**src/rtl/db_prbs_pkg.sv**
```systemverilog
// Shared definitions for the PRBS generator/checker: checker FSM encoding and
// error-counter width / saturation value.
package db_prbs_pkg;

  typedef enum logic [1:0] {
    HUNT   = 2'd0,
    VERIFY = 2'd1,
    LOCK   = 2'd2
  } chk_st_e;

  localparam int              CNTW   = 16;
  localparam logic [CNTW-1:0] CNTSAT = 16'hFFFF;

endpackage

```
**src/rtl/db_prbsstep.sv**
```systemverilog
// Combinational DW-step advance of a two-tap Fibonacci LFSR.
// bits[DW-1] is the first bit emitted; s_nxt is the state after DW steps.
module db_prbsstep #(
  parameter int LEN     = 15,
  parameter int HIGHEXP = 14,
  parameter int LOWEXP  = 13,
  parameter int DW      = 8
) (
  input  logic [LEN-1:0] s,
  output logic [LEN-1:0] s_nxt,
  output logic [DW-1:0]  bits
);

  logic [LEN-1:0] t;
  logic           fb;

  always_comb begin
    t    = s;
    fb   = 1'b0;
    bits = '0;
    for (int i = DW-1; i >= 0; i--) begin
      fb      = t[HIGHEXP] ^ t[LOWEXP];
      bits[i] = fb;
      t       = {t[LEN-2:0], fb};
    end
    s_nxt = t;
  end

endmodule

```
**src/rtl/db_prbsgchk.sv**
```systemverilog
// PRBS word generator plus self-synchronising checker (HUNT/VERIFY/LOCK).
// Define DB_PRBSGCHK_ERRINJ_EN to add port iinj, which flips bit 0 of one generated word.
module db_prbsgchk
  import db_prbs_pkg::*;
#(
  parameter int LEN     = 15,
  parameter int HIGHEXP = 14,
  parameter int LOWEXP  = 13,
  parameter int DW      = 8,
  parameter int SYNCCNT = 8,
  parameter int LOSSCNT = 4
) (
  input  logic            clk,
  input  logic            rst,
  input  logic            igen_en,
`ifdef DB_PRBSGCHK_ERRINJ_EN
  input  logic            iinj,
`endif
  output logic [DW-1:0]   ogen_dat,
  output logic            ogen_vld,
  input  logic            ichk_vld,
  input  logic [DW-1:0]   ichk_dat,
  input  logic            iclr,
  output logic            olock,
  output logic            oerr,
  output logic [CNTW-1:0] oerrcnt
);

  localparam int BCW = $clog2(LEN + DW + 1);
  localparam int GCW = $clog2(SYNCCNT + 1);
  localparam int LCW = $clog2(LOSSCNT + 1);

  // ---------------- generator ----------------
  logic [LEN-1:0] gs, gs_nxt;
  logic [DW-1:0]  gbits;

  db_prbsstep #(.LEN(LEN), .HIGHEXP(HIGHEXP), .LOWEXP(LOWEXP), .DW(DW)) u_gstep (
    .s(gs), .s_nxt(gs_nxt), .bits(gbits)
  );

  always_ff @(posedge clk or posedge rst) begin
    if (rst) begin
      gs       <= '1;
      ogen_dat <= '0;
      ogen_vld <= 1'b0;
    end else begin
      ogen_vld <= igen_en;
      if (igen_en) begin
        gs <= gs_nxt;
`ifdef DB_PRBSGCHK_ERRINJ_EN
        // Injection corrupts only the output word; the sequence state is untouched.
        ogen_dat <= gbits ^ DW'(iinj);
`else
        ogen_dat <= gbits;
`endif
      end
    end
  end

  // ---------------- checker ----------------
  chk_st_e        st, st_nxt;
  logic [LEN-1:0] cs, cs_nxt, cs_pred, cs_rx;
  logic [DW-1:0]  cbits;
  logic [BCW-1:0] bcnt, bcnt_nxt;
  logic [GCW-1:0] gcnt, gcnt_nxt;
  logic [LCW-1:0] lcnt, lcnt_nxt;
  logic           err_nxt;
  logic [CNTW-1:0] ecnt_nxt;

  db_prbsstep #(.LEN(LEN), .HIGHEXP(HIGHEXP), .LOWEXP(LOWEXP), .DW(DW)) u_cstep (
    .s(cs), .s_nxt(cs_pred), .bits(cbits)
  );

  // Received word shifted in MSB-first.
  always_comb begin
    cs_rx = cs;
    for (int i = DW-1; i >= 0; i--) cs_rx = {cs_rx[LEN-2:0], ichk_dat[i]};
  end

  always_comb begin
    st_nxt   = st;
    cs_nxt   = cs;
    bcnt_nxt = bcnt;
    gcnt_nxt = gcnt;
    lcnt_nxt = lcnt;
    err_nxt  = 1'b0;
    ecnt_nxt = oerrcnt;
    if (ichk_vld) begin
      unique case (st)
        HUNT: begin
          cs_nxt   = cs_rx;
          bcnt_nxt = (bcnt >= BCW'(LEN)) ? bcnt : bcnt + BCW'(DW);
          if (bcnt_nxt >= BCW'(LEN) && cs_rx != '0) begin
            st_nxt   = VERIFY;
            gcnt_nxt = '0;
          end
        end
        VERIFY: begin
          cs_nxt = cs_rx;
          if (ichk_dat == cbits) begin
            if (gcnt == GCW'(SYNCCNT-1)) begin
              st_nxt   = LOCK;
              gcnt_nxt = '0;
              lcnt_nxt = '0;
            end else begin
              gcnt_nxt = gcnt + GCW'(1);
            end
          end else begin
            st_nxt   = HUNT;
            bcnt_nxt = '0;
            gcnt_nxt = '0;
          end
        end
        LOCK: begin
          // Flywheel on the prediction so line errors never enter the register.
          cs_nxt = cs_pred;
          if (ichk_dat != cbits) begin
            err_nxt  = 1'b1;
            ecnt_nxt = (oerrcnt == CNTSAT) ? oerrcnt : oerrcnt + CNTW'(1);
            if (lcnt == LCW'(LOSSCNT-1)) begin
              st_nxt   = HUNT;
              bcnt_nxt = '0;
              lcnt_nxt = '0;
            end else begin
              lcnt_nxt = lcnt + LCW'(1);
            end
          end else begin
            lcnt_nxt = '0;
          end
        end
        default: begin
          st_nxt   = HUNT;
          bcnt_nxt = '0;
          gcnt_nxt = '0;
          lcnt_nxt = '0;
        end
      endcase
    end
    if (iclr) ecnt_nxt = '0;
  end

  always_ff @(posedge clk or posedge rst) begin
    if (rst) begin
      st      <= HUNT;
      cs      <= '0;
      bcnt    <= '0;
      gcnt    <= '0;
      lcnt    <= '0;
      olock   <= 1'b0;
      oerr    <= 1'b0;
      oerrcnt <= '0;
    end else begin
      st      <= st_nxt;
      cs      <= cs_nxt;
      bcnt    <= bcnt_nxt;
      gcnt    <= gcnt_nxt;
      lcnt    <= lcnt_nxt;
      olock   <= (st_nxt == LOCK);
      oerr    <= err_nxt;
      oerrcnt <= ecnt_nxt;
    end
  end

endmodule

```
**config.mk**
```make
export PLATFORM = ihp-sg13g2
export DESIGN_NAME = db_prbsgchk
export DESIGN_NICKNAME = d
export VERILOG_FILES = /design/src/rtl/db_prbs_pkg.sv /design/src/rtl/db_prbsstep.sv /design/src/rtl/db_prbsgchk.sv
export SDC_FILE = /design/constraint.sdc
export NUM_CORES = 1
export LEC_CHECK = 0
export ABC_AREA = 1
export BUFFER_PORTS_ARGS = -buffer_cell sg13g2_buf_2
export CAP_MARGIN = 20
export CELL_PAD_IN_SITES_DETAIL_PLACEMENT = 1
export CELL_PAD_IN_SITES_GLOBAL_PLACEMENT = 1
export CORE_ASPECT_RATIO = 1.5
export CORE_MARGIN = 20
export CORE_UTILIZATION = 46
export DETAILED_ROUTE_END_ITERATION = 10
export PLACE_DENSITY = 0.78
export SYNTH_ARGS = -nofsm -noshare
export SYNTH_HDL_FRONTEND = slang
export SYNTH_HIERARCHICAL = 1
export SYNTH_SLANG_ARGS = --single-unit
```
**constraint.sdc**
```tcl
create_clock -name clk -period 2.06 [get_ports clk]
set_input_delay 0.103 -clock clk [delete_from_list [all_inputs] [get_ports clk]]
set_output_delay 0.103 -clock clk [all_outputs]
set_load 0.1 [all_outputs]
```
==> results of run 1 <==
-- area by class of cell --
type	count	share of cell area
repair buffers	78	0.08699
clock inverters	12	0.008580
flip-flops and latches	68	0.4376
inverters	49	0.03503
multi-input cells	264	0.3334
clock buffers	17	0.09843
-- worst reg2reg max path, delay by kind of cell (launching register included) --
family,cells,stage delay (ns)
buffers and inverters,2,0.29
flip-flops,1,0.23
AND/OR/NAND/NOR,10,1.20
-- cell families (layout without fill, tap and decap cells) --
family	after synthesis	in the layout	share of synthesized area
AND/OR/NAND/NOR	167	167	0.2119
flip-flops	68	68	0.5147
AO/OA/AOI/OAI	56	56	0.07932
buffers and inverters	94	156	0.09308
XOR/XNOR	25	25	0.05607
multiplexers	16	16	0.04486
-- what timing repair did --
action                                 in CTS  in global routing
setup endpoints to repair                   0                  8
setup buffers                               0                  4
endpoints found under the hold margin       2                  0
hold buffers                                2                  0
-- cell usage after synthesis --
library cell | instances | area (um2)
nand4_1 | 4 | 43.55
nand3_1 | 19 | 172.4
a22oi_1 | 3 | 32.55
buf_4 | 1 | 14.52
nor2_1 | 50 | 362.9
nor3_1 | 14 | 127.0
nor2b_1 | 8 | 72.58
buf_1 | 43 | 312.1
nand2_1 | 54 | 391.9
xor2_1 | 24 | 348.4
dfrbpq_1 | 68 | 3331
nand2_2 | 3 | 32.66
buf_2 | 1 | 9.072
nor3_2 | 3 | 48.99
a21oi_1 | 34 | 308.4
mux2_1 | 16 | 290.3
xnor2_1 | 1 | 14.52
nand2b_1 | 6 | 54.43
nor4_1 | 6 | 65.32
inv_1 | 49 | 266.7
o21ai_1 | 19 | 172.4
-- sequential cells by signal (all words and copies together) (netlist names) --
signal	count
lcnt	3
st	2
cs	15
olock	1
gs	15
bcnt	2
gcnt	4
oerrcnt	16
ogen_vld	1
oerr	1
ogen_dat	8
-- worst max-delay path by stage --
stage                     from           to  cells past startpoint
detailed placement  oerrcnt[1]  oerrcnt[10]                     12
CTS                 oerrcnt[1]  oerrcnt[14]                     12
global placement    oerrcnt[0]   oerrcnt[8]                     12
global route        oerrcnt[0]  oerrcnt[13]                     13
finish              oerrcnt[0]  oerrcnt[10]                     12
floorplan           oerrcnt[0]   oerrcnt[1]                     11
-- metrics by stage --
step | instance area, um2 | setup TNS [ns] | hold slack (ns) | util | instances
floorplan | 6472 | 0 | 0.1352 | - | 426
global placement | 6735 | 0 | 0.2219 | 0.4991 | 453
detailed placement | 6735 | 0 | 0.2243 | 0.4991 | 453
CTS | 7582 | 0 | 0.07915 | 0.5619 | 484
global route | 7613 | -0.004483 | 0.07776 | 0.5642 | 488
finish | 7613 | 0 | 0.09255 | 0.5642 | 488
-- power by group --
part	internal (mW)	switching (mW)
clock network	1.18	0.485
registers	2.34	0.187
logic	0.459	0.831
-- per-layer routing --
| layer | vias up | track usage | part of all wire |
|---|---|---|---|
| Metal3 | 13 | 0.09132 | 0.38 |
| Metal4 | 0 | 0 | 0.0044 |
| Metal1 | 1514 | - | - |
| Metal2 | 1298 | 0.1941 | 0.61 |
| Metal5 | - | 0 | 0 |
==> results.yml, run 1 <==
run_status:
  status: "finished, violations left"
  violations: "fanout limit"
synthesis:
  ys_ff_latch: 68
  synth_area_um2: 6472
  postSynthCellCount: 426
  seq_area_frac_synth: 0.5147
  synthDistinctLibCells: 21
  syn_nets: 439
  ys_warn_count: 5
  avgSynthCellArea_um2: 15.19
sta:
  relSlewSlack: 0.8857
  setup_viol: 0
  hold_viol: 0
  tightestPinTransition_ns: 0.2866
  fmax_mhz: 538.7
  timing.final.crit_period_ns: 1.856
  drv_fanout: 1
  slew_viol_final: 0
  fin_skew_ns: 0.004763
  fin_ws_ns: 0.2035
  fin_crit_sh: 0.9012
worst_setup_path:
  cp_max_fo: 7
  endpoint_kind: "register"
  cpMostUsedCell: "nor3_2"
  rr_endpoint: "oerrcnt[10]"
  worstPathArrival_ns: 2.03
  crit_family: "simple AND/OR/NAND/NOR gates"
  critPathLaunchType: "register"
  critical_path_class: "register to register"
  critPathBufInv: 2
  r2r_cells: 12
  r2r-start: "oerrcnt[0]"
  critPathSlowestCell: "dfrbpq_1"
  cp_cell_sequence: "nand2_2 -> nor3_2 -> nand4_1 -> buf_2 -> nor3_2 -> nand4_1 -> nor3_2 -> nand3_1 -> nand2_2 -> buf_1 -> nand3_1 -> nand2_1"
  slowest_delay_ns: 0.23
  ff2ff_setup_slack_ns: 0.20
  required_ns: 2.23
finish:
  fin_nets: 491
  drive_gt1_frac: 0.1352
  seqCellArea_um2: 3331
  n_antenna_cell: 0
  final_cell_mix: "68 x dfrbpq_1, 61 x inv_1, 54 x nand2_1, 50 x nor2_1, 43 x buf_2"
  multi_input_comb_area_um2: 2538
  area_delta_synth_final_pct: 17.63
  fillers: 916
  final_common_cell: "dfrbpq_1"
route:
  wirelength_mm: 11.70
  via_per_inst: 5.789
  via_count: 2825
  drt_pass1_iterations: 4
  wl_per_cell_um: 23.97
  wl_metal2_mm: 7.141
  drt_iter0_drc: 132
  postRouteAntennaNets: 0
  route.detailed.drc: 0
  dr_wl_metal3_mm: 4.503
  wl_metal4_um: 52
power_and_ir_drop:
  total_power_mw: 5.478
  p_leak_nw: 365.2
  pwr_density_cell_nw_per_um2: 719.6
  ir_worst_vdd_mv: 5.769
clocking:
  cts_root_buf: "buf_8"
  cts_resized: 0
  cts_sinks: 68
  cts_buffers: 17
  cts_tree: "done"
  clock_latency_ns: 0.29
  clock_path_buffers: 2
  h-tree-depth: 4
  path_clk_slew_ns: 0.03
placed_design:
  port_buffers: 39
  place.gp.congestion: 0.4924
  post-place-ws_ns: 0.1768
  dp_hpwl_mm: 8.742
global_routing:
  antenna_found_initial: 0
  grt_max_degree: 17
  grtUsageTotal: 0.06760
  grt_pass1_wl_mm: 19.12
  grt-ovfl-total: 0
  grt_pass1_vias: 2999
min_path:
  holdPathEnd: "cs[7]"
  whs_path_depth: 4
  hp-start: "ichk_dat[7]"
  min_path_type: "input pin to register"
floorplan:
  rows: 37
  tap_cells: 0
  initial_utilization: 0.4796
  core_um2: 13490
  die_y_um: 185.3
  die_area_um2: 25350
  dieWidth_um: 136.9
  io-pin-count: 40
job:
  maxCapViolations: 0
(Power assumes the default switching activity.)
==> inputs of run 2 (changes only) <==
--- a/config.mk
+++ b/config.mk
@@ -8,13 +8,11 @@
 export ABC_AREA = 1
 export BUFFER_PORTS_ARGS = -buffer_cell sg13g2_buf_2
 export CAP_MARGIN = 20
-export CELL_PAD_IN_SITES_DETAIL_PLACEMENT = 1
-export CELL_PAD_IN_SITES_GLOBAL_PLACEMENT = 1
 export CORE_ASPECT_RATIO = 1.5
 export CORE_MARGIN = 20
-export CORE_UTILIZATION = 46
+export CORE_UTILIZATION = 50
 export DETAILED_ROUTE_END_ITERATION = 10
-export PLACE_DENSITY = 0.78
+export PLACE_DENSITY = 0.68
 export SYNTH_ARGS = -nofsm -noshare
 export SYNTH_HDL_FRONTEND = slang
 export SYNTH_HIERARCHICAL = 1
==> results.yml, run 2 (synthesized netlist as in run 1, its figures left out) <==
global_routing:
  grt_pass1_vias: 2793
  grt_max_degree: 17
  grtUsageTotal: 0.06471
  grt_pass1_wl_mm: 17.03
  grt-ovfl-total: 0
  antenna_found_initial: 0
finish:
  largestRegisters: "oerrcnt: 16 flops, cs: 15 flops, gs: 15 flops"
  area_delta_synth_final_pct: 11.94
  drive_gt1_frac: 0.1314
  n_antenna_cell: 0
  largest_reg_flops: 16
  final_cell_mix: "68 x dfrbpq_1, 61 x inv_1, 54 x nand2_1, 50 x nor2_1, 41 x buf_2"
  largest_register: "oerrcnt"
  final_common_cell: "dfrbpq_1"
  fin_nets: 490
floorplan:
  die_area_um2: 23830
  core_um2: 12610
  initial_utilization: 0.5134
  tap_cells: 0
  die_y_um: 179.3
  io-pin-count: 40
  dieWidth_um: 132.9
  rows: 36
route:
  drt_pass1_iterations: 4
  postRouteAntennaNets: 0
  wl_metal2_mm: 5.865
  via_per_inst: 5.756
  wl_per_cell_um: 21.12
  wirelength_mm: 10.29
  via_count: 2803
  drt_iter0_drc: 125
  dr_wl_metal3_mm: 3.976
  wl_metal4_um: 445
  route.detailed.drc: 0
sta:
  relSlewSlack: 0.8855
  fin_ws_ns: 0.1369
  fin_crit_sh: 0.9335
  hold_viol: 0
  fin_skew_ns: 0.003901
  slew_viol_final: 0
  tightestPinTransition_ns: 0.2870
  fmax_mhz: 520.0
  drv_fanout: 1
  setup_viol: 0
  timing.final.crit_period_ns: 1.923
worst_setup_path:
  slowest_delay_ns: 0.24
  critPathLaunchType: "register"
  required_ns: 2.27
  critPathBufInv: 1
  r2r-start: "oerrcnt[0]"
  crit_family: "simple AND/OR/NAND/NOR gates"
  cp_max_fo: 7
  critical_path_class: "register to register"
  cp_cell_sequence: "nand2_2 -> nor3_2 -> nand4_1 -> nor3_2 -> nand4_1 -> nor3_2 -> nand3_1 -> nand2_2 -> nand2_2 -> buf_1 -> nand2_1 -> nand2_1"
  cp-startpoint: "oerrcnt[0]"
  endpoint_kind: "register"
  worstPathArrival_ns: 2.14
  critPathSlowestCell: "dfrbpq_1"
power_and_ir_drop:
  pwr_density_cell_nw_per_um2: 654.8
  total_power_mw: 4.744
  ir_worst_vdd_mv: 7.261
  p_leak_nw: 371.8
placed_design:
  dp_hpwl_mm: 7.812
  port_buffers: 39
  place.gp.congestion: 0.5072
  post-place-ws_ns: 0.1060
clocking:
  cts_root_buf: "buf_4"
  h-tree-depth: 4
  clock_latency_ns: 0.33
  cts_tree: "done"
  cts_buffers: 17
  path_clk_slew_ns: 0.03
  cts_sinks: 68
  clock_path_buffers: 2
job:
  maxCapViolations: 0
min_path:
  hp-start: "ichk_dat[7]"
  min_path_type: "input pin to register"
run_status:
  status: "finished, violations left"
  violations: "fanout limit"
## run 2: cell count changes in the layout (fill, tap and decap cells not counted), sizes merged
cell and change:
buf -1
## run 2: routing by layer
| metal | track usage | part of all wire |
|---|---|---|
| Metal5 | 0 | 0 |
| Metal4 | 0 | 0.043 |
| Metal3 | 0.08670 | 0.39 |
| Metal2 | 0.1861 | 0.57 |
## run 2: tightest hold or removal path, cell delays in order
cell and delay [ns]:
buf_2 0.07, nand2b_1 0.08, o21ai_1 0.04, a21oi_1 0.05
## run 2: final timing paths
| path | endpoint | slack, ns | cells after the start |
|---|---|---|---|
| max | oerrcnt[2] | 0.14 | 12 |
| min reg2reg | lcnt[2] | 0.28 | 2 |
| min in group asynchronous | gs[1] | 0.09 | 2 |
| max reg2reg | oerrcnt[2] | 0.14 | 12 |
| min | cs[7] | 0.06 | 4 |
| max in group asynchronous | cs[9] | 1.46 | 4 |
## run 2: power breakdown
part	internal, mW	switching [mW]
registers	2.34	0.180
clock network	0.602	0.373
logic	0.455	0.799
total	3.39	1.35
## run 2: through the flow
| stage | util | hold slack [ns] | setup TNS, ns | cell area [um2] | std cells |
|---|---|---|---|---|---|
| finish | 0.5747 | 0.05549 | 0 | 7245 | 487 |
| global placement | 0.5315 | 0.2657 | 0 | 6701 | 449 |
| detailed placement | 0.5315 | 0.2695 | 0 | 6701 | 449 |
| floorplan | - | 0.1352 | 0 | 6472 | 426 |
| global route | 0.5747 | 0.05246 | -0.03564 | 7245 | 487 |
| CTS | 0.5704 | 0.04417 | 0 | 7190 | 480 |
## run 2: area by class of cell
type	count	area (um2)
Fill cell	695	5362
Sequential cell	68	3331
Multi-Input combinational cell	264	2538
Timing Repair Buffer	77	651.4
Clock buffer	17	391.9
Inverter	49	266.7
Clock inverter	12	65.32
## run 2: repair_timing
item | in CTS | in global routing
hold buffers | 2 | 0
resized for setup | 0 | 2
setup buffers | 0 | 7
endpoints found under the hold margin | 2 | 0
setup endpoints to repair | 0 | 13
==> inputs of run 3 (changes only) <==
==> constraint.sdc (replaced) <==
create_clock -name clk -period 2 [get_ports clk]
set_input_delay 0.1 -clock clk [delete_from_list [all_inputs] [get_ports clk]]
set_output_delay 0.1 -clock clk [all_outputs]
set_load 0.1 [all_outputs]
==> results.yml, run 3 (synthesized netlist as in run 1, its figures left out) <==
run_status:
  status: "finished, violations left"
  violations: "fanout limit"
min_path:
  min_path_type: "input pin to register"
  whs_path_depth: 4
power_and_ir_drop:
  p_int_mw: 3.498
  power_frac_comb: 0.264
  p_leak_nw: 369.6
  pwr_density_cell_nw_per_um2: 672.4
  p_clk_frac: 0.205
  netSwitchingPower_mw: 1.385
  sw_frac_of_total: 0.2837
  power_frac_seq: 0.531
  ir_worst_vdd_mv: 7.590
sta:
  fin_crit_sh: 0.9241
  fmax_mhz: 541.0
  tightestPinTransition_ns: 0.2760
  slew_viol_final: 0
  fin_skew_ns: 0.003262
  drv_fanout: 1
  hold_viol: 0
  whs_ns: 0.04563
  fin_ws_ns: 0.1517
  relSlewSlack: 0.8899
  timing.final.crit_period_ns: 1.848
  setup_viol: 0
finish:
  drive_gt1_frac: 0.1434
  final_common_cell: "dfrbpq_1"
  largest_reg_flops: 16
  finish.utilization: 0.5761
  largestRegisters: "oerrcnt: 16 flops, cs: 15 flops, gs: 15 flops"
  stdcell_count: 488
  n_antenna_cell: 0
  fin_nets: 491
  fin_area_um2: 7263
  largest_register: "oerrcnt"
  final_cell_mix: "66 x dfrbpq_1, 61 x inv_1, 54 x nand2_1, 50 x nor2_1, 45 x buf_2"
  area_delta_synth_final_pct: 12.22
clocking:
  cts_buffers: 17
  clock_path_buffers: 2
  clock_latency_ns: 0.33
  cts_root_buf: "buf_4"
  cts_sinks: 68
  path_clk_slew_ns: 0.03
  cts_tree: "done"
  h-tree-depth: 4
route:
  drt_pass1_iterations: 4
  drt_iter0_drc: 103
  wl_per_cell_um: 21.20
  wirelength_mm: 10.35
  postRouteAntennaNets: 0
  route.detailed.drc: 0
  via_count: 2763
  via_per_inst: 5.662
worst_setup_path:
  slowest_delay_ns: 0.24
  critical_path_class: "register to register"
  critPathBufInv: 1
  endpoint_kind: "register"
  worstPathArrival_ns: 2.07
  critPathLaunchType: "register"
  cp_cell_sequence: "nand2_2 -> nor3_2 -> nand4_1 -> nor3_2 -> nand4_1 -> nor3_2 -> nand3_1 -> nand2_2 -> nand2_2 -> buf_2 -> nand2_1 -> nand2_1"
  cp_max_fo: 8
  ff2ff_setup_slack_ns: 0.15
  cp.depth: 12
  crit_family: "simple AND/OR/NAND/NOR gates"
  required_ns: 2.22
  r2r_cells: 12
  critPathSlowestCell: "nand4_1"
floorplan:
  die_area_um2: 23830
  dieWidth_um: 132.9
  core_um2: 12610
  die_y_um: 179.3
  initial_utilization: 0.5134
  io-pin-count: 40
  tap_cells: 0
  rows: 36
job:
  maxCapViolations: 0
global_routing:
  antenna_found_initial: 0
  grt_pass1_wl_mm: 16.70
  grt-ovfl-total: 0
  grt_max_degree: 17
  grt_pass1_vias: 2763
  grtUsageTotal: 0.06433
placed_design:
  place.gp.congestion: 0.5065
  dp_cells: 448
  placed_area_um2: 6702
  port_buffers: 39
  post-place-ws_ns: 0.09518
  dp_hpwl_mm: 7.962
[run 3: cell types whose count changed in the layout (fill, tap and decap cells not counted), sizes merged]
| cell | previous run | this run |
|---|---|---|
| buf | 92 | 93 |
[run 3: what timing repair did]
item                       in CTS  in global routing
setup endpoints to repair       0                 15
setup buffers                   0                  9
gates resized for setup         0                  3
hold buffers                    2                  0
hold endpoints to repair        2                  0
[run 3: per-layer routing]
metal	track usage	routed length (um)	part of all wire	up-vias
Metal2	0.1798	6127	0.59	1208
Metal4	0	231	0.022	0
Metal3	0.08999	3989	0.39	47
Metal1	-	-	-	1508
Metal5	0	0	0	-
[run 3: area by class of cell]
type	count	area [um2]
Timing Repair Buffer	78	665.9
Fill cell	707	5343
Multi-Input combinational cell	264	2538
Sequential cell	68	3335
Clock inverter	12	65.32
Inverter	49	266.7
Clock buffer	17	391.9
[run 3: worst paths after layout]
path                             start     endpoint
min in group asynchronous          rst        gs[1]
setup / recovery            oerrcnt[1]  oerrcnt[13]
max in group asynchronous          rst     ogen_vld
hold reg to reg                lcnt[2]      lcnt[2]
hold / removal             ichk_dat[7]        cs[7]
setup reg to reg            oerrcnt[1]  oerrcnt[13]
[run 3: metrics by stage]
step | TNS, ns | power (mW)
after CTS | 0 | 4.920
final | 0 | 4.884
after global routing | -0.006576 | 5.125
after global placement | 0 | 3.876
after floorplan | 0 | 3.778
after detailed placement | 0 | 3.902
[run 3: power by group through the flow]
| stage | Sequential (mW) | Clock (mW) | Combinational (mW) |
|---|---|---|---|
| final | 2.59 | 1.00 | 1.29 |
| after global placement | 2.60 | 0 | 1.27 |
| after floorplan | 2.89 | 0 | 0.885 |
| after CTS | 2.60 | 1.02 | 1.30 |
| after global routing | 2.63 | 1.09 | 1.41 |
| after detailed placement | 2.61 | 0 | 1.29 |
[run 3: tightest hold or removal path, delay by kind of cell]
kind            cells  cell delay [ns]
compound gates      2             0.09
buf+inv             1             0.07
simple gates        1             0.08
